### src/rtl/message_reply_tx_pkg.sv
// Command codes shared with the message interpreter, reply classification
// and the state encodings used by the reply transmitter.
package message_reply_tx_pkg;

  localparam logic [7:0] CMD_WAYPOINT_FIRST = 8'd1;
  localparam logic [7:0] CMD_WAYPOINT_LAST  = 8'd8;
  localparam logic [7:0] CMD_STOP           = 8'd9;
  localparam logic [7:0] CMD_BEGIN          = 8'd10;
  localparam logic [7:0] CMD_X              = 8'd20;
  localparam logic [7:0] CMD_Y              = 8'd21;
  localparam logic [7:0] CMD_THETA          = 8'd22;
  localparam logic [7:0] CMD_RPM0           = 8'd30;
  localparam logic [7:0] CMD_RPM1           = 8'd31;
  localparam logic [7:0] CMD_RPM2           = 8'd32;
  localparam logic [7:0] CMD_RPM3           = 8'd33;
  localparam logic [7:0] CMD_DIST0          = 8'd40;
  localparam logic [7:0] CMD_DIST1          = 8'd41;
  localparam logic [7:0] CMD_DIST2          = 8'd42;
  localparam logic [7:0] CMD_DIST3          = 8'd43;
  localparam logic [7:0] CMD_BEHAVIOR       = 8'd50;
  localparam logic [7:0] CMD_IMU0           = 8'd60;
  localparam logic [7:0] CMD_IMU1           = 8'd61;
  localparam logic [7:0] CMD_IMU2           = 8'd62;

  typedef enum logic [1:0] {
    CLS_NONE = 2'd0,
    CLS_ACK  = 2'd1,
    CLS_DATA = 2'd2
  } cmd_class_e;

  typedef enum logic [1:0] {
    CTL_IDLE = 2'd0,
    CTL_WAIT = 2'd1,
    CTL_SEND = 2'd2
  } ctl_state_e;

  typedef enum logic [1:0] {
    TX_IDLE  = 2'd0,
    TX_START = 2'd1,
    TX_DATA  = 2'd2,
    TX_STOP  = 2'd3
  } tx_state_e;

  // Motion commands are acknowledged by echo; telemetry queries return data.
  function automatic cmd_class_e classify_cmd(input logic [7:0] c);
    cmd_class_e r;
    r = CLS_NONE;
    if (c inside {[CMD_WAYPOINT_FIRST:CMD_WAYPOINT_LAST], CMD_STOP, CMD_BEGIN})
      r = CLS_ACK;
    else if (c inside {CMD_X, CMD_Y, CMD_THETA,
                       CMD_RPM0, CMD_RPM1, CMD_RPM2, CMD_RPM3,
                       CMD_DIST0, CMD_DIST1, CMD_DIST2, CMD_DIST3,
                       CMD_BEHAVIOR, CMD_IMU0, CMD_IMU1, CMD_IMU2})
      r = CLS_DATA;
    return r;
  endfunction

endpackage

### src/rtl/message_reply_tx_if.sv
// Command/reply bundle between the interpreter side and the reply transmitter.
interface message_reply_tx_if #(parameter int INT_WIDTH = 8);

  logic                 MESSAGE_REPLY_FLAGDATAIN_In;
  logic [INT_WIDTH-1:0] MESSAGE_REPLY_CMD_InBus;
  logic [INT_WIDTH-1:0] MESSAGE_REPLY_DATA_InBus;
  logic                 MESSAGE_REPLY_TX_Out;
  logic                 MESSAGE_REPLY_BUSY_Out;
  logic                 MESSAGE_REPLY_DONE_Out;
  logic                 MESSAGE_REPLY_OVERRUN_Out;

  modport master (
    output MESSAGE_REPLY_FLAGDATAIN_In, MESSAGE_REPLY_CMD_InBus, MESSAGE_REPLY_DATA_InBus,
    input  MESSAGE_REPLY_TX_Out, MESSAGE_REPLY_BUSY_Out, MESSAGE_REPLY_DONE_Out,
           MESSAGE_REPLY_OVERRUN_Out
  );

  modport slave (
    input  MESSAGE_REPLY_FLAGDATAIN_In, MESSAGE_REPLY_CMD_InBus, MESSAGE_REPLY_DATA_InBus,
    output MESSAGE_REPLY_TX_Out, MESSAGE_REPLY_BUSY_Out, MESSAGE_REPLY_DONE_Out,
           MESSAGE_REPLY_OVERRUN_Out
  );

endinterface

### src/rtl/message_reply_tx_uart_tx_core.sv
// 8N1 serialiser: i_load starts a frame, o_last flags the final stop-bit cycle,
// o_done pulses on return to idle. TX is a registered copy of the next state.
module message_reply_tx_uart_tx_core
  import message_reply_tx_pkg::*;
#(
  parameter int CLKS_PER_BIT = 434,
  parameter int INT_WIDTH    = 8
) (
  input  logic                 MESSAGE_INTERPRETER_CLOCK_50,
  input  logic                 MESSAGE_INTERPRETER_RESET_InHigh,
  input  logic                 i_load,
  input  logic [INT_WIDTH-1:0] i_load_dat,
  output logic                 o_tx,
  output logic                 o_done,
  output logic                 o_last
);

  localparam int BW = $clog2(CLKS_PER_BIT);
  localparam int IW = $clog2(INT_WIDTH);
  localparam logic [BW-1:0] BAUD_MAX = BW'(CLKS_PER_BIT - 1);
  localparam logic [IW-1:0] BIT_LAST = IW'(INT_WIDTH - 1);

  tx_state_e            r_state, w_state_nxt;
  logic [BW-1:0]        r_baud, w_baud_nxt;
  logic [IW-1:0]        r_bit, w_bit_nxt;
  logic [INT_WIDTH-1:0] r_shift, w_shift_nxt;
  logic                 r_tx, w_tx_nxt;
  logic                 r_done, w_done_nxt;
  logic                 w_baud_end;

  assign w_baud_end = (r_baud == BAUD_MAX);

  always_comb begin
    w_state_nxt = r_state;
    w_baud_nxt  = r_baud;
    w_bit_nxt   = r_bit;
    w_shift_nxt = r_shift;
    w_done_nxt  = 1'b0;
    o_last      = 1'b0;
    case (r_state)
      TX_IDLE: begin
        if (i_load) begin
          w_state_nxt = TX_START;
          w_shift_nxt = i_load_dat;
          w_baud_nxt  = '0;
          w_bit_nxt   = '0;
        end
      end
      TX_START: begin
        w_baud_nxt = w_baud_end ? '0 : r_baud + BW'(1);
        if (w_baud_end) w_state_nxt = TX_DATA;
      end
      TX_DATA: begin
        w_baud_nxt = w_baud_end ? '0 : r_baud + BW'(1);
        if (w_baud_end) begin
          w_shift_nxt = r_shift >> 1;
          if (r_bit == BIT_LAST) w_state_nxt = TX_STOP;
          else                   w_bit_nxt   = r_bit + IW'(1);
        end
      end
      TX_STOP: begin
        w_baud_nxt = w_baud_end ? '0 : r_baud + BW'(1);
        if (w_baud_end) begin
          w_state_nxt = TX_IDLE;
          w_done_nxt  = 1'b1;
          o_last      = 1'b1;
        end
      end
      default: w_state_nxt = TX_IDLE;
    endcase
    // Line level follows the state being entered so TX changes with the state.
    case (w_state_nxt)
      TX_START: w_tx_nxt = 1'b0;
      TX_DATA:  w_tx_nxt = w_shift_nxt[0];
      default:  w_tx_nxt = 1'b1;
    endcase
  end

  always_ff @(posedge MESSAGE_INTERPRETER_CLOCK_50 or posedge MESSAGE_INTERPRETER_RESET_InHigh) begin
    if (MESSAGE_INTERPRETER_RESET_InHigh) begin
      r_state <= TX_IDLE;
      r_baud  <= '0;
      r_bit   <= '0;
      r_shift <= '0;
      r_tx    <= 1'b1;
      r_done  <= 1'b0;
    end else begin
      r_state <= w_state_nxt;
      r_baud  <= w_baud_nxt;
      r_bit   <= w_bit_nxt;
      r_shift <= w_shift_nxt;
      r_tx    <= w_tx_nxt;
      r_done  <= w_done_nxt;
    end
  end

  assign o_tx   = r_tx;
  assign o_done = r_done;

endmodule

### src/rtl/message_reply_tx.sv
// Sends the interpreter's reply byte on UART TX after each accepted command flag edge:
// ACK codes echo the command, DATA codes send DATA_InBus captured LATCH_DELAY cycles later.
module message_reply_tx
  import message_reply_tx_pkg::*;
#(
  parameter int CLK_FREQ     = 50000000,
  parameter int BAUD         = 115200,
  parameter int CLKS_PER_BIT = CLK_FREQ / BAUD,
  parameter int LATCH_DELAY  = 2,
  parameter int INT_WIDTH    = 8
) (
  input  logic                MESSAGE_INTERPRETER_CLOCK_50,
  input  logic                MESSAGE_INTERPRETER_RESET_InHigh,
  message_reply_tx_if.slave   bus
);

  localparam logic [2:0] DELAY_INIT = 3'(LATCH_DELAY - 1);

  ctl_state_e           r_ctl, w_ctl_nxt;
  logic [2:0]           r_delay, w_delay_nxt;
  logic                 r_flag_d;
  logic                 r_busy;
  logic                 r_overrun;
  logic                 w_edge;
  logic                 w_overrun_nxt;
  cmd_class_e           w_class;
  logic                 w_load;
  logic [INT_WIDTH-1:0] w_load_dat;
  logic                 w_tx, w_done, w_last;

  assign w_edge  = bus.MESSAGE_REPLY_FLAGDATAIN_In & ~r_flag_d;
  assign w_class = classify_cmd(bus.MESSAGE_REPLY_CMD_InBus);

  // Triggers are only accepted in IDLE; a valid one anywhere else is an overrun.
  assign w_overrun_nxt = w_edge && (w_class != CLS_NONE) && (r_ctl != CTL_IDLE);

  always_comb begin
    w_ctl_nxt   = r_ctl;
    w_delay_nxt = r_delay;
    w_load      = 1'b0;
    w_load_dat  = bus.MESSAGE_REPLY_CMD_InBus;
    case (r_ctl)
      CTL_IDLE: begin
        if (w_edge && w_class == CLS_ACK) begin
          w_load    = 1'b1;
          w_ctl_nxt = CTL_SEND;
        end else if (w_edge && w_class == CLS_DATA) begin
          w_ctl_nxt   = CTL_WAIT;
          w_delay_nxt = DELAY_INIT;
        end
      end
      CTL_WAIT: begin
        if (r_delay == 3'd0) begin
          w_load     = 1'b1;
          w_load_dat = bus.MESSAGE_REPLY_DATA_InBus;
          w_ctl_nxt  = CTL_SEND;
        end else begin
          w_delay_nxt = r_delay - 3'd1;
        end
      end
      CTL_SEND: begin
        if (w_last) w_ctl_nxt = CTL_IDLE;
      end
      default: w_ctl_nxt = CTL_IDLE;
    endcase
  end

  always_ff @(posedge MESSAGE_INTERPRETER_CLOCK_50 or posedge MESSAGE_INTERPRETER_RESET_InHigh) begin
    if (MESSAGE_INTERPRETER_RESET_InHigh) begin
      r_ctl     <= CTL_IDLE;
      r_delay   <= '0;
      r_flag_d  <= 1'b0;
      r_busy    <= 1'b0;
      r_overrun <= 1'b0;
    end else begin
      r_ctl     <= w_ctl_nxt;
      r_delay   <= w_delay_nxt;
      r_flag_d  <= bus.MESSAGE_REPLY_FLAGDATAIN_In;
      r_busy    <= (w_ctl_nxt != CTL_IDLE);
      r_overrun <= w_overrun_nxt;
    end
  end

  message_reply_tx_uart_tx_core #(
    .CLKS_PER_BIT (CLKS_PER_BIT),
    .INT_WIDTH    (INT_WIDTH)
  ) u_tx_core (
    .MESSAGE_INTERPRETER_CLOCK_50     (MESSAGE_INTERPRETER_CLOCK_50),
    .MESSAGE_INTERPRETER_RESET_InHigh (MESSAGE_INTERPRETER_RESET_InHigh),
    .i_load                           (w_load),
    .i_load_dat                       (w_load_dat),
    .o_tx                             (w_tx),
    .o_done                           (w_done),
    .o_last                           (w_last)
  );

  assign bus.MESSAGE_REPLY_TX_Out      = w_tx;
  assign bus.MESSAGE_REPLY_BUSY_Out    = r_busy;
  assign bus.MESSAGE_REPLY_DONE_Out    = w_done;
  assign bus.MESSAGE_REPLY_OVERRUN_Out = r_overrun;

endmodule

### src/flat_wrapper.sv
// flat-port wrapper written by rule: the top's interface ports become plain ports
module message_reply_tx_flat import message_reply_tx_pkg::*;
#(
  parameter int CLK_FREQ     = 50000000,
  parameter int BAUD         = 115200,
  parameter int CLKS_PER_BIT = CLK_FREQ / BAUD,
  parameter int LATCH_DELAY  = 2,
  parameter int INT_WIDTH    = 8
)
  (MESSAGE_INTERPRETER_CLOCK_50, MESSAGE_INTERPRETER_RESET_InHigh, bus_MESSAGE_REPLY_FLAGDATAIN_In, bus_MESSAGE_REPLY_CMD_InBus, bus_MESSAGE_REPLY_DATA_InBus, bus_MESSAGE_REPLY_TX_Out, bus_MESSAGE_REPLY_BUSY_Out, bus_MESSAGE_REPLY_DONE_Out, bus_MESSAGE_REPLY_OVERRUN_Out);
  message_reply_tx_if #(.INT_WIDTH(INT_WIDTH)) bus_i ();
  input  logic MESSAGE_INTERPRETER_CLOCK_50;
  input  logic MESSAGE_INTERPRETER_RESET_InHigh;
  input wire logic [$bits(bus_i.MESSAGE_REPLY_FLAGDATAIN_In)-1:0] bus_MESSAGE_REPLY_FLAGDATAIN_In;
  input wire logic [$bits(bus_i.MESSAGE_REPLY_CMD_InBus)-1:0] bus_MESSAGE_REPLY_CMD_InBus;
  input wire logic [$bits(bus_i.MESSAGE_REPLY_DATA_InBus)-1:0] bus_MESSAGE_REPLY_DATA_InBus;
  output wire logic [$bits(bus_i.MESSAGE_REPLY_TX_Out)-1:0] bus_MESSAGE_REPLY_TX_Out;
  output wire logic [$bits(bus_i.MESSAGE_REPLY_BUSY_Out)-1:0] bus_MESSAGE_REPLY_BUSY_Out;
  output wire logic [$bits(bus_i.MESSAGE_REPLY_DONE_Out)-1:0] bus_MESSAGE_REPLY_DONE_Out;
  output wire logic [$bits(bus_i.MESSAGE_REPLY_OVERRUN_Out)-1:0] bus_MESSAGE_REPLY_OVERRUN_Out;
  assign bus_i.MESSAGE_REPLY_FLAGDATAIN_In = bus_MESSAGE_REPLY_FLAGDATAIN_In;
  assign bus_i.MESSAGE_REPLY_CMD_InBus = bus_MESSAGE_REPLY_CMD_InBus;
  assign bus_i.MESSAGE_REPLY_DATA_InBus = bus_MESSAGE_REPLY_DATA_InBus;
  assign bus_MESSAGE_REPLY_TX_Out = bus_i.MESSAGE_REPLY_TX_Out;
  assign bus_MESSAGE_REPLY_BUSY_Out = bus_i.MESSAGE_REPLY_BUSY_Out;
  assign bus_MESSAGE_REPLY_DONE_Out = bus_i.MESSAGE_REPLY_DONE_Out;
  assign bus_MESSAGE_REPLY_OVERRUN_Out = bus_i.MESSAGE_REPLY_OVERRUN_Out;
  message_reply_tx #(.CLK_FREQ(CLK_FREQ), .BAUD(BAUD), .CLKS_PER_BIT(CLKS_PER_BIT), .LATCH_DELAY(LATCH_DELAY), .INT_WIDTH(INT_WIDTH)) u_core (.MESSAGE_INTERPRETER_CLOCK_50(MESSAGE_INTERPRETER_CLOCK_50), .MESSAGE_INTERPRETER_RESET_InHigh(MESSAGE_INTERPRETER_RESET_InHigh), .bus(bus_i));
endmodule
### config.mk
export PLATFORM = asap7
export DESIGN_NAME = message_reply_tx_flat
export DESIGN_NICKNAME = d
export VERILOG_FILES = /design/src/rtl/message_reply_tx_pkg.sv /design/src/rtl/message_reply_tx_if.sv /design/src/rtl/message_reply_tx_uart_tx_core.sv /design/src/rtl/message_reply_tx.sv /design/src/flat_wrapper.sv
export SDC_FILE = /design/constraint.sdc
export NUM_CORES = 1
export LEC_CHECK = 0
export ABC_AREA = 1
export BUFFER_PORTS_ARGS = -buffer_cell BUFx4_ASAP7_75t_R
export CAP_MARGIN = 20
export CORE_UTILIZATION = 66
export CORNER = TC
export CTS_BUF_LIST = BUFx8_ASAP7_75t_R
export DETAILED_ROUTE_END_ITERATION = 8
export GPL_TIMING_DRIVEN = 0
export PLACE_DENSITY = 0.86
export SLEW_MARGIN = 20
export SYNTH_ARGS = -nofsm -noshare
export SYNTH_HDL_FRONTEND = slang
export SYNTH_HIERARCHICAL = 1
export SYNTH_MINIMUM_KEEP_SIZE = 0
export SYNTH_SLANG_ARGS = --single-unit
### constraint.sdc
# times in ps, capacitances in fF
create_clock -name MESSAGE_INTERPRETER_CLOCK_50 -period 545 [get_ports MESSAGE_INTERPRETER_CLOCK_50]
set_clock_uncertainty 15 [all_clocks]
set_input_delay 54.5 -clock MESSAGE_INTERPRETER_CLOCK_50 [delete_from_list [all_inputs] [get_ports MESSAGE_INTERPRETER_CLOCK_50]]
set_output_delay 54.5 -clock MESSAGE_INTERPRETER_CLOCK_50 [all_outputs]
set_load 0.5 [all_outputs]
### asap7_excerpts/config.mk
# From asap7/config.mk (excerpt)
# The design's config.mk overrides what is set with ?=.
export DONT_USE_CELLS          = *x1p*_ASAP7* *xp*_ASAP7*
export DONT_USE_CELLS          += SDF* ICG*
export IO_PLACER_H             ?= M4
export IO_PLACER_V             ?= M5
export PLACE_DENSITY ?= 0.60
export MIN_ROUTING_LAYER       ?= M2
export MIN_CLK_ROUTING_LAYER   ?= M4
export MAX_ROUTING_LAYER       ?= M7
### asap7_excerpts/tech.lef
# From asap7/lef/asap7_tech_1x_201209.lef (excerpt)
LAYER M2
  TYPE ROUTING ;
  DIRECTION HORIZONTAL ;
  WIDTH 0.018 ;
  PITCH 0.045 0.036 ;
END M2
LAYER M3
  TYPE ROUTING ;
  DIRECTION VERTICAL ;
  PITCH 0.036 ;
  WIDTH 0.018 ;
END M3
LAYER M4
  TYPE ROUTING ;
  DIRECTION HORIZONTAL ;
  PITCH 0.048 ;
  WIDTH 0.024 ;
END M4
LAYER M5
  TYPE ROUTING ;
  DIRECTION VERTICAL ;
  PITCH 0.048 ;
  WIDTH 0.024 ;
END M5
LAYER M6
  TYPE ROUTING ;
  DIRECTION HORIZONTAL ;
  PITCH 0.064 ;
  WIDTH 0.032 ;
END M6
LAYER M7
  TYPE ROUTING ;
  DIRECTION VERTICAL ;
  PITCH 0.064 ;
  WIDTH 0.032 ;
  TYPE ROUTING ;
  DIRECTION VERTICAL ;
END M7
# From asap7/lef/asap7sc7p5t_28_R_1x_220121a.lef (excerpt)
SITE asap7sc7p5t
  CLASS CORE ;
  SIZE 0.054 BY 0.270 ;
END asap7sc7p5t
### asap7_excerpts/setRC.tcl
# From asap7/setRC.tcl (excerpt)
# Resistance in kohm and capacitance in fF, per um of wire. Final timing uses extracted values instead.
set_layer_rc -layer M2 -resistance 4.62311E-02 -capacitance 1.84542E-01
set_layer_rc -layer M3 -resistance 3.63251E-02 -capacitance 1.53955E-01
set_layer_rc -layer M4 -resistance 2.03083E-02 -capacitance 1.89434E-01
set_layer_rc -layer M5 -resistance 1.93005E-02 -capacitance 1.71593E-01
set_layer_rc -layer M6 -resistance 1.18619E-02 -capacitance 1.76146E-01
set_layer_rc -layer M7 -resistance 1.25311E-02 -capacitance 1.47030E-01
set_wire_rc -signal -resistance 3.23151E-02 -capacitance 1.73323E-01
set_wire_rc -clock -resistance 5.13971E-02 -capacitance 1.44549E-01
### asap7_excerpts/cells.lib
/* An excerpt, not the whole library; the values are those that the flow read. Cells: for some kinds
   of gate, the type with the most instances after synthesis of run 1. Some cells of the worst setup
   path after layout of run 1 are included. Some of that path's arcs have their delay table, with
   only the index points near the path's slews and loads. Where several tables fit an arc's edges,
   the slowest sets its delay; tables that set no delay on this path are left out. Units and nominal
   conditions, the same in each file, are given once. Other cells, attributes and tables are
   omitted. */
/* asap7/lib/NLDM/asap7sc7p5t_AO_RVT_TT_nldm_211120.lib.gz */
library (asap7sc7p5t_AO_RVT_TT_nldm_211120) {
  delay_model : table_lookup;
  capacitive_load_unit (1,ff);
  leakage_power_unit : "1pW";
  time_unit : "1ps";
  voltage_unit : "1V";
  input_threshold_pct_fall : 50;
  input_threshold_pct_rise : 50;
  nom_temperature : 25;
  nom_voltage : 0.7;
  output_threshold_pct_fall : 50;
  output_threshold_pct_rise : 50;
  slew_lower_threshold_pct_fall : 10;
  slew_lower_threshold_pct_rise : 10;
  slew_upper_threshold_pct_fall : 90;
  slew_upper_threshold_pct_rise : 90;
  operating_conditions (PVT_0P7V_25C) {
    process : 1;
    temperature : 25;
    voltage : 0.7;
  }
  lu_table_template (delay_template_7x7_x1) {
    variable_1 : input_net_transition;
    variable_2 : total_output_net_capacitance;
  }
  cell (AO22x2_ASAP7_75t_R) {
    area : 0.1458;
    pin (Y) {
      direction : output;
      function : "(A1 * A2) + (B1 * B2)";
      timing () {
        related_pin : "B1";
        timing_sense : positive_unate;
        timing_type : combinational;
        when : "(!A1 * A2 * B2)";
        cell_fall (delay_template_7x7_x1) {
          index_1 ("20, 40");
          index_2 ("1.44, 2.88");
          values ( \
            "30.5679, 34.0833", \
            "37.2346, 40.7668" \
          );
        }
      }
    }
    pin (A1) {
      direction : input;
      capacitance : 0.510194;
    }
    pin (A2) {
      direction : input;
      capacitance : 0.558678;
    }
    pin (B1) {
      direction : input;
      capacitance : 0.546109;
    }
    pin (B2) {
      direction : input;
      capacitance : 0.584891;
    }
  }
}
/* asap7/lib/NLDM/asap7sc7p5t_INVBUF_RVT_TT_nldm_220122.lib.gz */
library (asap7sc7p5t_INVBUF_RVT_TT_nldm_211120) {
  lu_table_template (delay_template_7x7_x1) {
    variable_1 : input_net_transition;
    variable_2 : total_output_net_capacitance;
  }
  cell (INVx1_ASAP7_75t_R) {
    area : 0.04374;
    leakage_power () {
      value : 51.1588;
    }
    pin (Y) {
      direction : output;
      function : "!A";
    }
    pin (A) {
      direction : input;
      capacitance : 0.619928;
    }
  }
  cell (INVx4_ASAP7_75t_R) {
    area : 0.08748;
    pin (Y) {
      direction : output;
      function : "!A";
      timing () {
        related_pin : "A";
        timing_sense : negative_unate;
        timing_type : combinational;
        cell_fall (delay_template_7x7_x1) {
          index_1 ("40, 80, 160");
          index_2 ("5.76, 11.52");
          values ( \
            "17.405, 24.3913", \
            "23.0462, 32.7445", \
            "30.2569, 43.6063" \
          );
        }
      }
    }
    pin (A) {
      direction : input;
      capacitance : 2.33645;
    }
  }
}
/* asap7/lib/NLDM/asap7sc7p5t_OA_RVT_TT_nldm_211120.lib.gz */
library (asap7sc7p5t_OA_RVT_TT_nldm_211120) {
  lu_table_template (delay_template_7x7_x1) {
    variable_1 : input_net_transition;
    variable_2 : total_output_net_capacitance;
  }
  cell (OAI21x1_ASAP7_75t_R) {
    area : 0.11664;
    pin (Y) {
      direction : output;
      function : "(!A1 * !A2) + (!B)";
      timing () {
        related_pin : "B";
        timing_sense : negative_unate;
        timing_type : combinational;
        when : "(!A1 * A2)";
        cell_rise (delay_template_7x7_x1) {
          index_1 ("20, 40, 80");
          index_2 ("1.44, 2.88");
          values ( \
            "12.2765, 15.8883", \
            "16.5399, 21.5145", \
            "22.2885, 29.1687" \
          );
        }
      }
    }
    pin (A1) {
      direction : input;
      capacitance : 1.1124;
    }
    pin (A2) {
      direction : input;
      capacitance : 0.952497;
    }
    pin (B) {
      direction : input;
      capacitance : 1.25069;
    }
  }
}
/* asap7/lib/NLDM/asap7sc7p5t_SEQ_RVT_TT_nldm_220123.lib */
library (asap7sc7p5t_SEQ_RVT_TT_nldm_220123) {
  lu_table_template (delay_template_7x7) {
    variable_1 : input_net_transition;
    variable_2 : total_output_net_capacitance;
  }
  cell (DFFASRHQNx1_ASAP7_75t_R) {
    area : 0.37908;
    leakage_power () {
      value : 288.555;
    }
    pin (QN) {
      direction : output;
      function : "IQN";
      timing () {
        related_pin : "CLK";
        timing_sense : non_unate;
        timing_type : rising_edge;
        cell_rise (delay_template_7x7) {
          index_1 ("10, 20");
          index_2 ("1.44, 2.88, 5.76");
          values ( \
            "58.1956, 66.7304, 80.8384", \
            "61.5683, 70.0939, 84.197" \
          );
        }
      }
    }
    pin (CLK) {
      direction : input;
      capacitance : 0.462899;
    }
    pin (D) {
      direction : input;
      capacitance : 0.561679;
    }
    pin (RESETN) {
      direction : input;
      capacitance : 0.73979;
    }
    pin (SETN) {
      direction : input;
      capacitance : 1.07945;
    }
    ff (IQN,IQNN) {
      clear : "!SETN";
      clocked_on : "CLK";
      next_state : "!D";
      preset : "!RESETN";
    }
  }
}
/* asap7/lib/NLDM/asap7sc7p5t_SIMPLE_RVT_TT_nldm_211120.lib.gz */
library (asap7sc7p5t_SIMPLE_RVT_TT_nldm_211120) {
  lu_table_template (delay_template_7x7_x1) {
    variable_1 : input_net_transition;
    variable_2 : total_output_net_capacitance;
  }
  cell (NAND2x1_ASAP7_75t_R) {
    area : 0.08748;
    leakage_power () {
      value : 91.2355;
    }
    pin (Y) {
      direction : output;
      function : "(!A) + (!B)";
    }
    pin (A) {
      direction : input;
      capacitance : 0.990183;
    }
    pin (B) {
      direction : input;
      capacitance : 0.990331;
    }
  }
  cell (NOR2x1_ASAP7_75t_R) {
    area : 0.08748;
    leakage_power () {
      value : 82.0628;
    }
    pin (Y) {
      direction : output;
      function : "(!A * !B)";
    }
    pin (A) {
      direction : input;
      capacitance : 1.00136;
    }
    pin (B) {
      direction : input;
      capacitance : 1.01718;
    }
  }
  cell (OR3x1_ASAP7_75t_R) {
    area : 0.08748;
    pin (Y) {
      direction : output;
      function : "(A) + (B) + (C)";
      timing () {
        related_pin : "B";
        timing_sense : positive_unate;
        timing_type : combinational;
        cell_fall (delay_template_7x7_x1) {
          index_1 ("10, 20, 40");
          index_2 ("1.44, 2.88, 5.76");
          values ( \
            "32.1562, 38.094, 48.3869", \
            "34.5532, 40.4876, 50.7821", \
            "39.0772, 45.0603, 55.3883" \
          );
        }
      }
    }
    pin (A) {
      direction : input;
      capacitance : 0.591509;
    }
    pin (B) {
      direction : input;
      capacitance : 0.553062;
    }
    pin (C) {
      direction : input;
      capacitance : 0.553348;
    }
  }
}
### Word-level counts from Yosys, hierarchy flattened

Cells that the tools add are included.

* logic and storage cells: 107
* bits in registers: 32
* output and inout port bits: 4

* reductions and logical operators: 19
* eq/ne operators: 34
* mux-type cells: 35
* bitwise operators: 2
* $lt $le $gt $ge: 2
* add/subtract/negate cells: 3

Operators by type and width (number)
* equality test 8 x 6 -> 1 bit (second input constant): 10
* equality test 8 x 5 -> 1 bit (second input constant): 5
* 2-to-1 mux 8 bit: 4
* 2-to-1 mux 2 bit: 11
* 2-to-1 mux 3 bit: 6
* 2-to-1 mux 9 bit: 2
* one-hot mux 9 bit (2 select lines): 1
* equality test 8 x 4 -> 1 bit (second input constant): 2
* one-hot mux 8 bit (2 select lines): 1
* nonzero test 15 bit: 1
* one-hot mux 3 bit (2 select lines): 2
* equality test 2 bit (second input constant): 5
* != test 2 bit (second input constant): 5
* nonzero test 2 bit: 5
* adder 9 x 1 -> 9 bit (second input constant): 1
* equality test 9 bit (second input constant): 1
* equality test 2 x 1 -> 1 bit (second input constant): 4
* greater-or-equal comparator 8 x 1 -> 1 bit (second input constant): 1
* <= comparator 8 x 4 -> 1 bit (second input constant): 1
* one-hot mux 2 bit (4 select lines): 1
* AND reduction 4 bit: 2
* one-hot mux 2 bit (3 select lines): 1
* logical AND 1 bit: 5
* zero test 2 bit: 2
* 12 further kinds: 16

### Longest topological paths before layout

Gate-level depths: netlist of run 1.

* word-level depth: 12
* mapped depth: 12
* mapped depth without buffers: 11

### Cells and area by module

The synthesis of run 1 kept the hierarchy.

Modules (own cells, without submodules)
* message_reply_tx_uart_tx_core: cells each 156, area an instance 21.739 um^2, times used 1
* message_reply_tx: cells each 104, area an instance 11.533 um^2, times used 1

### Least setup slack after synthesis of run 1

Ideal clock, no wire load.

* kind: flip-flop to flip-flop
* start point: register u_core.r_delay[0]
* end point: register u_core.u_tx_core.r_shift[7]
* path slack: 214.3 ps
* arrival time: 307.2 ps
* stages on the path, launching flop included: 11
* period minus slack after synthesis: 330.7 ps
* data required time: 521.5 ps
* cell sequence: DFFASRHQNx1 -> INVx1 -> OR3x1 -> NOR2x1 -> INVx2 -> OAI21x1 -> INVx1 -> AO21x1 -> AOI21x1 -> INVx4 -> AO22x2

* longest elaborated chain between the ends: 5
* elaborated cells on any way between the ends: 9

Ends and longest elaborated chain
* start: declaration: line message_reply_tx.sv:20 `logic [2:0] r_delay, w_delay_nxt;`
* start signal: assignment: line message_reply_tx.sv:77 `r_delay <= w_delay_nxt;`
* zero test 3 bit: line message_reply_tx.sv:53 `if (r_delay == 3'd0) begin`
* 2-to-1 mux 1 bit: line message_reply_tx.sv:53
* one-hot mux 1 bit (2 select lines): line message_reply_tx.sv:42 `case (r_ctl)`
* net u_core.w_load: line message_reply_tx.sv:27 `logic w_load;`
* != test 2 bit (no line)
* AND reduction 3 bit (no line)
* end signal: assignment: line message_reply_tx_uart_tx_core.sv:91 `r_shift <= w_shift_nxt;`
* end: declaration: line message_reply_tx_uart_tx_core.sv:26 `logic [INT_WIDTH-1:0] r_shift, w_shift_nxt;`

The timed path passes the listed nets, and every way through them passes these cells. The select of a mux whose other input is x is not followed.
A chain may end at the register's enable or synchronous reset.

### Worst setup path after layout of run 1

Ends and elaborated chain as after synthesis.

### The excerpt's cells in the synthesized netlist of run 1

Cells by type
* INVx1: number 40, area 1.750 um^2
* NAND2x1: number 33, area 2.887 um^2
* DFFASRHQNx1: number 32, area 12.131 um^2
* NOR2x1: number 25, area 2.187 um^2
* OAI21x1: number 12, area 1.400 um^2
* OR3x1: number 5, area 0.437 um^2
* INVx4: number 2, area 0.175 um^2
* AO22x2: number 1, area 0.146 um^2
* other types (24): number 110, area 12.160 um^2
* all cells: number 260, area 33.272 um^2

### Slew, load and delay along the final worst setup path of run 1

Extracted parasitics: loads include the wires, and delays are computed at the effective capacitance, not at the whole load.

* kind: flip-flop to flip-flop
* clock arrival at the launching flip-flop: 45.6 ps

Arcs
* DFFASRHQNx1: pins CLK to QN, edges rise to rise, input wire delay 0.0 ps, slew at the input 13.0 ps, fanout 4, load 3.19 fF, arc delay 69.2 ps, arrival at the output 114.8 ps
* INVx1: pins A to Y, edges rise to fall, input wire delay 0.2 ps, slew at the input 42.5 ps, fanout 3, load 2.77 fF, arc delay 24.5 ps, arrival at the output 139.5 ps
* OR3x1: pins B to Y, edges fall to fall, input wire delay 0.1 ps, slew at the input 28.3 ps, fanout 2, load 2.10 fF, arc delay 38.9 ps, arrival at the output 178.6 ps
* NOR2x1: pins B to Y, edges fall to rise, input wire delay 0.4 ps, slew at the input 22.0 ps, fanout 5, load 4.43 fF, arc delay 27.9 ps, arrival at the output 206.9 ps
* INVx2: pins A to Y, edges rise to fall, input wire delay 0.8 ps, slew at the input 45.2 ps, fanout 4, load 3.56 fF, arc delay 19.6 ps, arrival at the output 227.3 ps
* OAI21x1: pins B to Y, edges fall to rise, input wire delay 0.2 ps, slew at the input 22.9 ps, fanout 3, load 2.56 fF, arc delay 15.8 ps, arrival at the output 243.3 ps
* INVx1: pins A to Y, edges rise to fall, input wire delay 0.3 ps, slew at the input 31.9 ps, fanout 4, load 2.57 fF, arc delay 20.7 ps, arrival at the output 264.3 ps
* AO21x1: pins A1 to Y, edges fall to fall, input wire delay 0.1 ps, slew at the input 24.7 ps, fanout 2, load 1.75 fF, arc delay 29.8 ps, arrival at the output 294.3 ps
* AOI21x1: pins B to Y, edges fall to rise, input wire delay 0.1 ps, slew at the input 17.0 ps, fanout 5, load 7.02 fF, arc delay 38.3 ps, arrival at the output 332.7 ps
* INVx4: pins A to Y, edges rise to fall, input wire delay 1.1 ps, slew at the input 73.6 ps, fanout 7, load 7.80 fF, arc delay 25.0 ps, arrival at the output 358.9 ps
* AO22x2: pins B1 to Y, edges fall to fall, input wire delay 0.4 ps, slew at the input 31.2 ps, fanout 1, load 0.61 fF, arc delay 32.3 ps, arrival at the output 391.5 ps

* arrival time: 391.6 ps
* data required time: 570.8 ps
* path slack: 179.3 ps

==> results.json, run 1 <==
{
  "wl_m2_um": 197,
  "reg2reg_setup_slack_ps": 179,
  "ir_drop_mv": 1.48,
  "synthFlopType": "DFFASRHQNx1",
  "synth_cell_types": 32,
  "tns_ps": 0,
  "synth_common_cells": "40 x INVx1, 33 x NAND2x1, 32 x DFFASRHQNx1",
  "start_util_pct": 67.0,
  "antennaDiodeCount": 0,
  "place_area_um2": 38.2,
  "hold_violations": 0,
  "rsz0062_at_grt": "no",
  "synth.avg_cell_area_um2": 0.128,
  "cap_violations": 0,
  "grt_pass1_wl_um": 949,
  "worstMarginPinSlew_ps": 207,
  "yosysTopAreaCellShare_pct": 36.5,
  "clock_latency_ps": 46,
  "ctsHtreeMaxLevel": 2,
  "synthesis.area_um2": 33.3,
  "timing.final.crit_period_ps": 366,
  "numCtsBuffers": 5,
  "synthArstFlopShare_pct": 100,
  "leakage_uw": 0.0317,
  "relSlewSlack_pct": 35.2,
  "cts_resized": 0,
  "required_ps": 571,
  "ant_nets": 0,
  "hpwl_um": 416,
  "max_freq_mhz": 2730,
  "synth_top_area_cell": "DFFASRHQNx1",
  "syn_to_final_growth_pct": 18.6,
  "synthCells": 260,
  "firstDrtPassIters": 2,
  "yosys_register_bits": 32,
  "viasPerCell": 6.22,
  "grt_max_degree": 25,
  "post-route-drc-count": 0,
  "synth_warnings": 34,
  "cts_buffer_depth": 2,
  "path_clk_slew_ps": 13,
  "yosysMostFrequentCell": "INVx1",
  "fin_nets": 337,
  "postCtsHoldBufs": 0,
  "wl_um": 532,
  "dieHeight_um": 9.10,
  "status": "finished, final reports clean",
  "wl_m4_um": 44,
  "setup_violations": 0,
  "startpoint_type": "flip-flop",
  "regArea_um2": 12.1,
  "cp_max_fo": 7,
  "row_count": 26,
  "numPortBuffers": 21,
  "clockRootBuffer": "BUFx8",
  "cts_tree": "done",
  "place_congestion": 0.530,
  "die_w_um": 9.10,
  "finalMaxSlewViolations": 0,
  "clock-sinks": 32,
  "ioPinCount": 23,
  "fillers": 261,
  "drive_gt1_share_pct": 21.1,
  "core_um2": 49.7,
  "cp-end-kind": "flip-flop",
  "p_per_area_nw_per_um2": 4060,
  "ys_seq_area_share_pct": 36.5,
  "design_area_um2": 39.5,
  "wl_per_cell_um": 1.44,
  "synth_area_leaders": "DFFASRHQNx1 36%, NAND2x1 8.7%, NOR2x1 6.6%",
  "drt_iter0_drc": 29,
  "die-area_um2": 82.8,
  "postCtsSetupBuffers": 0,
  "post-route-period-util_pct": 67.1,
  "vias": 2302,
  "grt_overflow_total": 0,
  "multi_input_area_um2": 18.2,
  "crit_type": "flip-flop to flip-flop",
  "hp-class": "input pin to flip-flop",
  "grt_pass1_vias": 2202,
  "grt.total_usage_pct": 9.07,
  "cp.arrival_ps": 392,
  "dr_wl_m3_um": 278
}
==> path summary, 6_finish.rpt <==
| path | start | to | cells after the start |
|---|---|---|---|
| setup / recovery | u_core/r_delay[0] | u_core/u_tx_core/r_shift[7] | 10 |
| hold / removal | bus_MESSAGE_REPLY_FLAGDATAIN_In | u_core/r_flag_d | 1 |
| setup reg to reg | u_core/r_delay[0] | u_core/u_tx_core/r_shift[7] | 10 |
| hold reg to reg | u_core/r_delay[2] | u_core/r_delay[2] | 1 |
| max in group asynchronous | MESSAGE_INTERPRETER_RESET_InHigh | u_core/u_tx_core/o_tx | 2 |
| min in group asynchronous | MESSAGE_INTERPRETER_RESET_InHigh | u_core/r_ctl[1] | 2 |
==> sequential cells by signal, indices dropped and copies added (netlist names) <==
signal / count
u_core/u_tx_core/r_shift: 8
u_core/bus.MESSAGE_REPLY_BUSY_Out: 1
u_core/r_delay: 3
u_core/u_tx_core/r_baud: 9
u_core/u_tx_core/r_bit: 3
u_core/r_flag_d: 1
u_core/u_tx_core/o_tx: 1
u_core/bus.MESSAGE_REPLY_OVERRUN_Out: 1
u_core/r_ctl: 2
u_core/u_tx_core/r_state: 2
u_core/u_tx_core/o_done: 1
==> stage by stage <==
step / hold WS (ps) / std cells / util, % / total power [uW] / setup slack (ps)
after floorplan: 29.1 / 290 / - / 85.4 / 214
after global placement: 40.7 / 363 / 77.0 / 93.8 / 185
after detailed placement: 42.9 / 363 / 77.0 / 94.2 / 185
after CTS: 3.65 / 370 / 79.5 / 160 / 180
after global routing: 2.38 / 370 / 79.5 / 165 / 166
final: 3.96 / 370 / 79.5 / 160 / 179
==> worst max-delay path, stage by stage, from the launching register on <==
cell and delay, ps:
DFFASRHQNx1 69, INVx1 24, OR3x1 39, NOR2x1 28, INVx2 20, OAI21x1 16
INVx1 21, AO21x1 30, AOI21x1 38, INVx4 25, AO22x2 32
==> layout by cell type, fill, tap and decap left out, drive strengths merged, types with 4 or more instances in the layout <==
cell type,n
AO21,15
OR3,5
OAI21,12
TIEHI,32
AOI22,6
BUF,33
NOR3,6
INV,50
DFFASRHQN,32
NOR2,25
AOI21,18
XOR2,4
AND2,10
NAND3,7
NAND2,36
AND3,17
==> cell type report <==
type,count,share of cell area [%]
plain buffers,5,1.18
repair buffers,21,5.43
inverters,50,6.10
tie cells,32,3.55
well taps,52,3.84
multi-input cells,171,46.1
clock buffers,7,3.10
flip-flops and latches,32,30.7
==> routing by layer <==
metal	global-route usage, %	vias up	part of all wire, %
M1	-	911	-
M2	19.9	1260	37
M3	18.8	116	52
M4	3.03	15	8.3
M5	2.31	0	2.3
M6	0	0	0
M7	0	-	0
==> report_power, final <==
group	switching [uW]	total [uW]	internal, uW
Sequential	4.79	59.6	54.8
Clock	23.2	66.5	43.3
Combinational	20.0	34.0	14.0
Total	47.9	160	112
==> logic make-up (layout without fill, tap and decap cells) <==
group                  count (synthesis)  in the layout  synth area share (%)
other                                  2             32                 0.263
AO/OA/AOI/OAI                         57             57                  19.3
buffers and inverters                 55             83                  8.63
flip-flops                            32             32                  36.5
AND/OR/NAND/NOR                      108            108                  32.4
XOR/XNOR                               6              6                  2.89
Note: power is estimated with default switching activity, not from simulation.
==> inputs of run 2 (changes only) <==
--- a/config.mk
+++ b/config.mk
@@ -8,12 +8,12 @@
 export ABC_AREA = 1
 export BUFFER_PORTS_ARGS = -buffer_cell BUFx4_ASAP7_75t_R
 export CAP_MARGIN = 20
-export CORE_UTILIZATION = 66
+export CORE_UTILIZATION = 61
 export CORNER = TC
 export CTS_BUF_LIST = BUFx8_ASAP7_75t_R
 export DETAILED_ROUTE_END_ITERATION = 8
 export GPL_TIMING_DRIVEN = 0
-export PLACE_DENSITY = 0.86
+export PLACE_DENSITY = 0.8
 export SLEW_MARGIN = 20
 export SYNTH_ARGS = -nofsm -noshare
 export SYNTH_HDL_FRONTEND = slang
==> constraint.sdc (replaced) <==
# times in ps, capacitances in fF
create_clock -name MESSAGE_INTERPRETER_CLOCK_50 -period 360 [get_ports MESSAGE_INTERPRETER_CLOCK_50]
set_clock_uncertainty 15 [all_clocks]
set_input_delay 36 -clock MESSAGE_INTERPRETER_CLOCK_50 [delete_from_list [all_inputs] [get_ports MESSAGE_INTERPRETER_CLOCK_50]]
set_output_delay 36 -clock MESSAGE_INTERPRETER_CLOCK_50 [all_outputs]
set_load 0.5 [all_outputs]
==> run 2 against run 1 <==
Sequential cell count unchanged. Cell count increased by 2.2%. Global-route usage decreased by 0.89 points. Utilization decreased by 4.8 points. Fmax increased by 7.3%. Largest power group unchanged.
==> results.json, run 2 (synthesized netlist as in run 1, its figures left out) <==
{
  "cp_max_fo": 7,
  "numPortBuffers": 21,
  "numCtsBuffers": 5,
  "cap_violations": 0,
  "crit_type": "flip-flop to flip-flop",
  "leakage_uw": 0.0323,
  "fin_util_pct": 74.7,
  "max_freq_mhz": 2930,
  "layoutNonFillerInstCount": 378,
  "antennaDiodeCount": 0,
  "fin_nets": 342,
  "die_w_um": 9.39,
  "p_int_uw": 158,
  "final_common_cell": "INVx1",
  "wl_um": 529,
  "hpwl_um": 416,
  "rsz0062_at_grt": "no",
  "vias": 2265,
  "drt_iter0_drc": 27,
  "place_area_um2": 38.3,
  "swShare_pct": 34.6,
  "required_ps": 388,
  "grt.total_usage_pct": 8.17,
  "hp-class": "input pin to async pin",
  "setup_violations": 0,
  "regMostFlops": "u_core/u_tx_core/r_baud",
  "grt_overflow_total": 0,
  "tns_ps": 0,
  "wl_m4_um": 41,
  "ant_nets": 0,
  "viasPerCell": 5.99,
  "seqPwrFrac_pct": 37.0,
  "cp-end-kind": "flip-flop",
  "post-route-period-util_pct": 94.7,
  "grt_max_degree": 25,
  "row_count": 27,
  "p_per_area_nw_per_um2": 6060,
  "switchingPower_uw": 83.9,
  "clock_latency_ps": 48,
  "clock-sinks": 32,
  "timing.final.crit_period_ps": 341,
  "startpoint_type": "flip-flop",
  "ctsHtreeMaxLevel": 2,
  "post-route-drc-count": 0,
  "place_congestion": 0.555,
  "die-area_um2": 88.1,
  "finalMaxSlewViolations": 0,
  "pwr-share-comb_pct": 23.5,
  "core_um2": 53.5,
  "dr_wl_m3_um": 278,
  "dieHeight_um": 9.39,
  "grt_pass1_wl_um": 927,
  "clockRootBuffer": "BUFx8",
  "firstDrtPassIters": 4,
  "cts_tree": "done",
  "worstMarginPinSlew_ps": 201,
  "start_util_pct": 62.1,
  "wl_per_cell_um": 1.40,
  "hold_violations": 0,
  "placedCellCount": 365,
  "ioPinCount": 23,
  "relSlewSlack_pct": 37.3,
  "cts_buffer_depth": 2,
  "grt_pass1_vias": 2197,
  "final_cell_mix": "39 x INVx1, 32 x NAND2x1, 32 x DFFASRHQNx1, 32 x TIEHIx1, 24 x NOR2x1",
  "ir_drop_mv": 1.95,
  "largest_reg_flops": 9,
  "drive_gt1_share_pct": 23.5,
  "syn_to_final_growth_pct": 20.2,
  "path_clk_slew_ps": 16,
  "cp.arrival_ps": 369,
  "status": "finished, final reports clean",
  "wl_m2_um": 193,
  "clockPowerShare_pct": 39.5,
  "reg.largest.list": "u_core/u_tx_core/r_baud x9, u_core/u_tx_core/r_shift x8",
  "design_area_um2": 40.0
}
-- run 2: changes by cell type in the layout (fill, tap and decap cells not counted) --
cell,before,now
BUFx2,2,5
BUFx3,2,4
BUFx8,7,5
INVx1,40,39
INVx2,7,8
INVx4,2,4
INVx5,0,1
NAND2x1,33,32
NAND2x2,3,4
NOR2x1,25,24
NOR2x2,0,1
-- run 2: path summary, 6_finish.rpt --
| check | startpoint | to | slack, ps | cells after the start |
|---|---|---|---|---|
| min in group MESSAGE_INTERPRETER_CLOCK_50 | bus_MESSAGE_REPLY_FLAGDATAIN_In | u_core/r_flag_d | 18 | 3 |
| worst min register to register | u_core/r_delay[2] | u_core/r_delay[2] | 41 | 1 |
| worst min-delay path | MESSAGE_INTERPRETER_RESET_InHigh | u_core/bus.MESSAGE_REPLY_BUSY_Out | 10 | 3 |
| worst max-delay path | u_core/r_delay[0] | u_core/u_tx_core/r_shift[7] | 19 | 10 |
| max in group asynchronous | MESSAGE_INTERPRETER_RESET_InHigh | u_core/u_tx_core/o_tx | 200 | 3 |
| worst max register to register | u_core/r_delay[0] | u_core/u_tx_core/r_shift[7] | 19 | 10 |
-- run 2: per-layer routing --
layer  vias to the layer above  global-route usage [%]  part of all wire [%]
M1                         922                       -                     -
M2                        1234                    17.8                    36
M3                          91                    16.4                    53
M4                          18                    3.03                   7.8
M5                           0                    2.73                   3.0
M6                           0                       0                     0
M7                           -                       0                     0
-- run 2: layout make-up --
class                   instances  area [um^2]
clock inverters                 3        0.277
well taps                      54         1.57
inverters                      50         2.42
multi-input cells             171         18.3
repair buffers                 26         2.54
clock buffers                   5        0.875
fillers                       278         13.6
plain buffers                   5        0.467
tie cells                      32         1.40
flip-flops and latches         32         12.1
-- run 2: power by group through the flow --
stage	combinational, uW	clock (uW)	sequential [uW]
2_1_floorplan	38.6	0	90.7
3_3_place_gp	50.4	0	91.3
3_5_place_dp	50.9	0	91.6
4_1_cts	55.2	96.1	88.8
5_1_grt	60.0	100	90.1
6_report	56.9	95.8	89.7
-- run 2: metrics by stage --
stage               hold WS [ps]  worst slack [ps]  total power (uW)
floorplan                   10.6              29.3               129
global placement            35.3            -0.414               142
detailed placement          35.6             -3.68               143
CTS                         10.6              1.22               240
global route                11.1              5.06               250
finish                      10.0              19.0               242
-- run 2: worst max-delay path, cell delays in order (launching register included) --
cell and delay, ps:
DFFASRHQNx1 61, INVx1 21, OR3x1 42, NOR2x2 21
INVx2 15, OAI21x1 16, INVx2 16, AO21x1 28
AOI21x1 39, INVx4 25, AO22x2 33
-- run 2: what timing repair did --
item,in CTS,in global routing
setup buffers,1,1
gates resized for setup,0,3
hold buffers,3,0
setup endpoints to repair,7,12
pin swaps,0,1
endpoints found under the hold margin,9,0
==> inputs of run 3 (changes only) <==
==> constraint.sdc (replaced) <==
# times in ps, capacitances in fF
create_clock -name MESSAGE_INTERPRETER_CLOCK_50 -period 340 [get_ports MESSAGE_INTERPRETER_CLOCK_50]
set_clock_uncertainty 15 [all_clocks]
set_input_delay 34 -clock MESSAGE_INTERPRETER_CLOCK_50 [delete_from_list [all_inputs] [get_ports MESSAGE_INTERPRETER_CLOCK_50]]
set_output_delay 34 -clock MESSAGE_INTERPRETER_CLOCK_50 [all_outputs]
set_load 0.5 [all_outputs]
==> run 3 against run 2 <==
Worst hold slack got worse by 1.7 ps. Sequential cell count unchanged. Non-clock buffer count up 8. Worst setup slack worse by 12 ps. Utilization rose by 1.3 points. Total power grew 7.1%. Clock power rose by 5%. Wire length is 2.6% higher. Critical endpoint is now u_core/u_tx_core/r_baud[3]. First-iteration DRC count increased by 22%. Via count rose by 2.4%. Combinational power rose by 12%.
==> results.json, run 3 (synthesized netlist as in run 1, its figures left out) <==
{
  "vias": 2320,
  "finalMaxSlewViolations": 0,
  "post-route-period-util_pct": 97.9,
  "syn_to_final_growth_pct": 22.2,
  "design_area_um2": 40.7,
  "required_ps": 355,
  "core_um2": 53.5,
  "regMostFlops": "u_core/u_tx_core/r_baud",
  "cp_max_fo": 10,
  "reg2regPathDepth": 10,
  "wl_m2_um": 193,
  "dieHeight_um": 9.39,
  "numCtsBuffers": 5,
  "ir_drop_mv": 2.03,
  "clock-sinks": 32,
  "use_m3_pct": 16.8,
  "timing.hold.ws_ps": 8.26,
  "grt_max_degree": 25,
  "largest_reg_flops": 9,
  "hp-class": "input pin to async pin",
  "reg.largest.list": "u_core/u_tx_core/r_baud x9, u_core/u_tx_core/r_shift x8",
  "firstDrtPassIters": 3,
  "grt.total_usage_pct": 8.26,
  "ant_nets": 0,
  "preCtsSetupSlack_ps": -23.7,
  "startpoint_type": "flip-flop",
  "cts_tree": "done",
  "start_util_pct": 62.1,
  "crit_type": "flip-flop to flip-flop",
  "ctsHtreeMaxLevel": 2,
  "drive_gt1_share_pct": 25.6,
  "fillers": 274,
  "clockRootBuffer": "BUFx8",
  "die_w_um": 9.39,
  "grt_pass1_vias": 2210,
  "relSlewSlack_pct": 37.3,
  "cp-end-kind": "flip-flop",
  "cts_buffer_depth": 2,
  "layoutNonFillerInstCount": 386,
  "final_common_cell": "INVx1",
  "placedCellCount": 365,
  "status": "finished, final reports clean",
  "timing.final.crit_period_ps": 333,
  "p_per_area_nw_per_um2": 6380,
  "worstMarginPinSlew_ps": 201,
  "viasPerCell": 6.01,
  "setup_violations": 0,
  "clock_latency_ps": 48,
  "regArea_um2": 12.1,
  "gr-max-usage-layer": "M2",
  "place_area_um2": 38.3,
  "drt_iter0_drc": 33,
  "wl_um": 543,
  "worst_slack_ps": 7.24,
  "hold_violations": 0,
  "final_cell_mix": "36 x INVx1, 33 x NAND2x1, 32 x DFFASRHQNx1, 32 x TIEHIx1, 25 x NOR2x1",
  "cap_violations": 0,
  "wl_m4_um": 44,
  "place_congestion": 0.555,
  "max_freq_mhz": 3010,
  "wl_per_cell_um": 1.41,
  "hpwl_um": 416,
  "path_clk_slew_ps": 16,
  "post-route-drc-count": 0,
  "row_count": 27,
  "die-area_um2": 88.1,
  "dr_wl_m3_um": 288,
  "m2_usage_pct": 17.8,
  "grt_use_m4_pct": 3.03,
  "multi_input_area_um2": 18.2,
  "fin_nets": 350,
  "antennaDiodeCount": 0,
  "grt_overflow_total": 0,
  "numPortBuffers": 21,
  "ioPinCount": 23,
  "cp.arrival_ps": 347,
  "grt_pass1_wl_um": 935,
  "leakage_uw": 0.0340
}
run 3: cell count changes in the layout (fill, tap and decap cells not counted):
cell     change
BUFx3        +7
BUFx6f       +1
INVx1        -3
INVx2        +3
NAND2x1      +1
NAND2x2      -1
NOR2x1       +1
NOR2x2       -1
run 3: worst paths after layout:
| path | slack [ps] | endpoint | from |
|---|---|---|---|
| max | 7 | u_core/u_tx_core/r_baud[3] | u_core/r_ctl[0] |
| min | 8 | u_core/bus.MESSAGE_REPLY_BUSY_Out | MESSAGE_INTERPRETER_RESET_InHigh |
| max reg2reg | 7 | u_core/u_tx_core/r_baud[3] | u_core/r_ctl[0] |
| min reg2reg | 41 | u_core/r_delay[2] | u_core/r_delay[2] |
| max in group asynchronous | 182 | u_core/u_tx_core/o_tx | MESSAGE_INTERPRETER_RESET_InHigh |
| min in group MESSAGE_INTERPRETER_CLOCK_50 | 16 | u_core/r_flag_d | bus_MESSAGE_REPLY_FLAGDATAIN_In |
run 3: worst max-delay path: stages, from the launching register on:
cell and delay [ps]:
DFFASRHQNx1 66, INVx1 23, NAND2x1 26, NOR2x1 24, INVx2 18, OAI21x1 21
AND3x1 23, BUFx3 30, INVx2 20, AND3x1 27, AO21x1 18
run 3: final cells by class:
cell class / instances / area share [%]
Multi-Input combinational cell: 171 / 44.7
Sequential cell: 32 / 29.8
Timing Repair Buffer: 34 / 8.10
Inverter: 50 / 6.06
Tap cell: 54 / 3.87
Tie cell: 32 / 3.44
Clock buffer: 5 / 2.15
Buffer: 5 / 1.15
Clock inverter: 3 / 0.681
run 3: where the power goes:
group          switching, uW  internal (uW)
combinational           35.4           28.1
clock                   46.7           54.7
sequential              6.99           87.6
run 3: per-layer routing:
layer / vias up / share of wire (%)
M7: - / 0
M6: 0 / 0
M5: 0 / 2.8
M4: 17 / 8.1
M3: 106 / 53
M2: 1259 / 36
M1: 938 / -
run 3: what timing repair did:
item,in CTS,in global routing
hold buffers,3,0
gates cloned,0,0
pin swaps,0,1
resized for setup,0,4
setup buffers,3,7
endpoints found under the hold margin,9,0
setup endpoints to repair,13,11
run 3: metrics by stage:
stage	TNS [ps]	total power [uW]	utilization, %
CTS	0	255	74.6
finish	0	259	76.0
detailed placement	-215	151	71.5
global placement	-166	150	71.5
floorplan	0	137	-
global route	-4.79	267	76.0
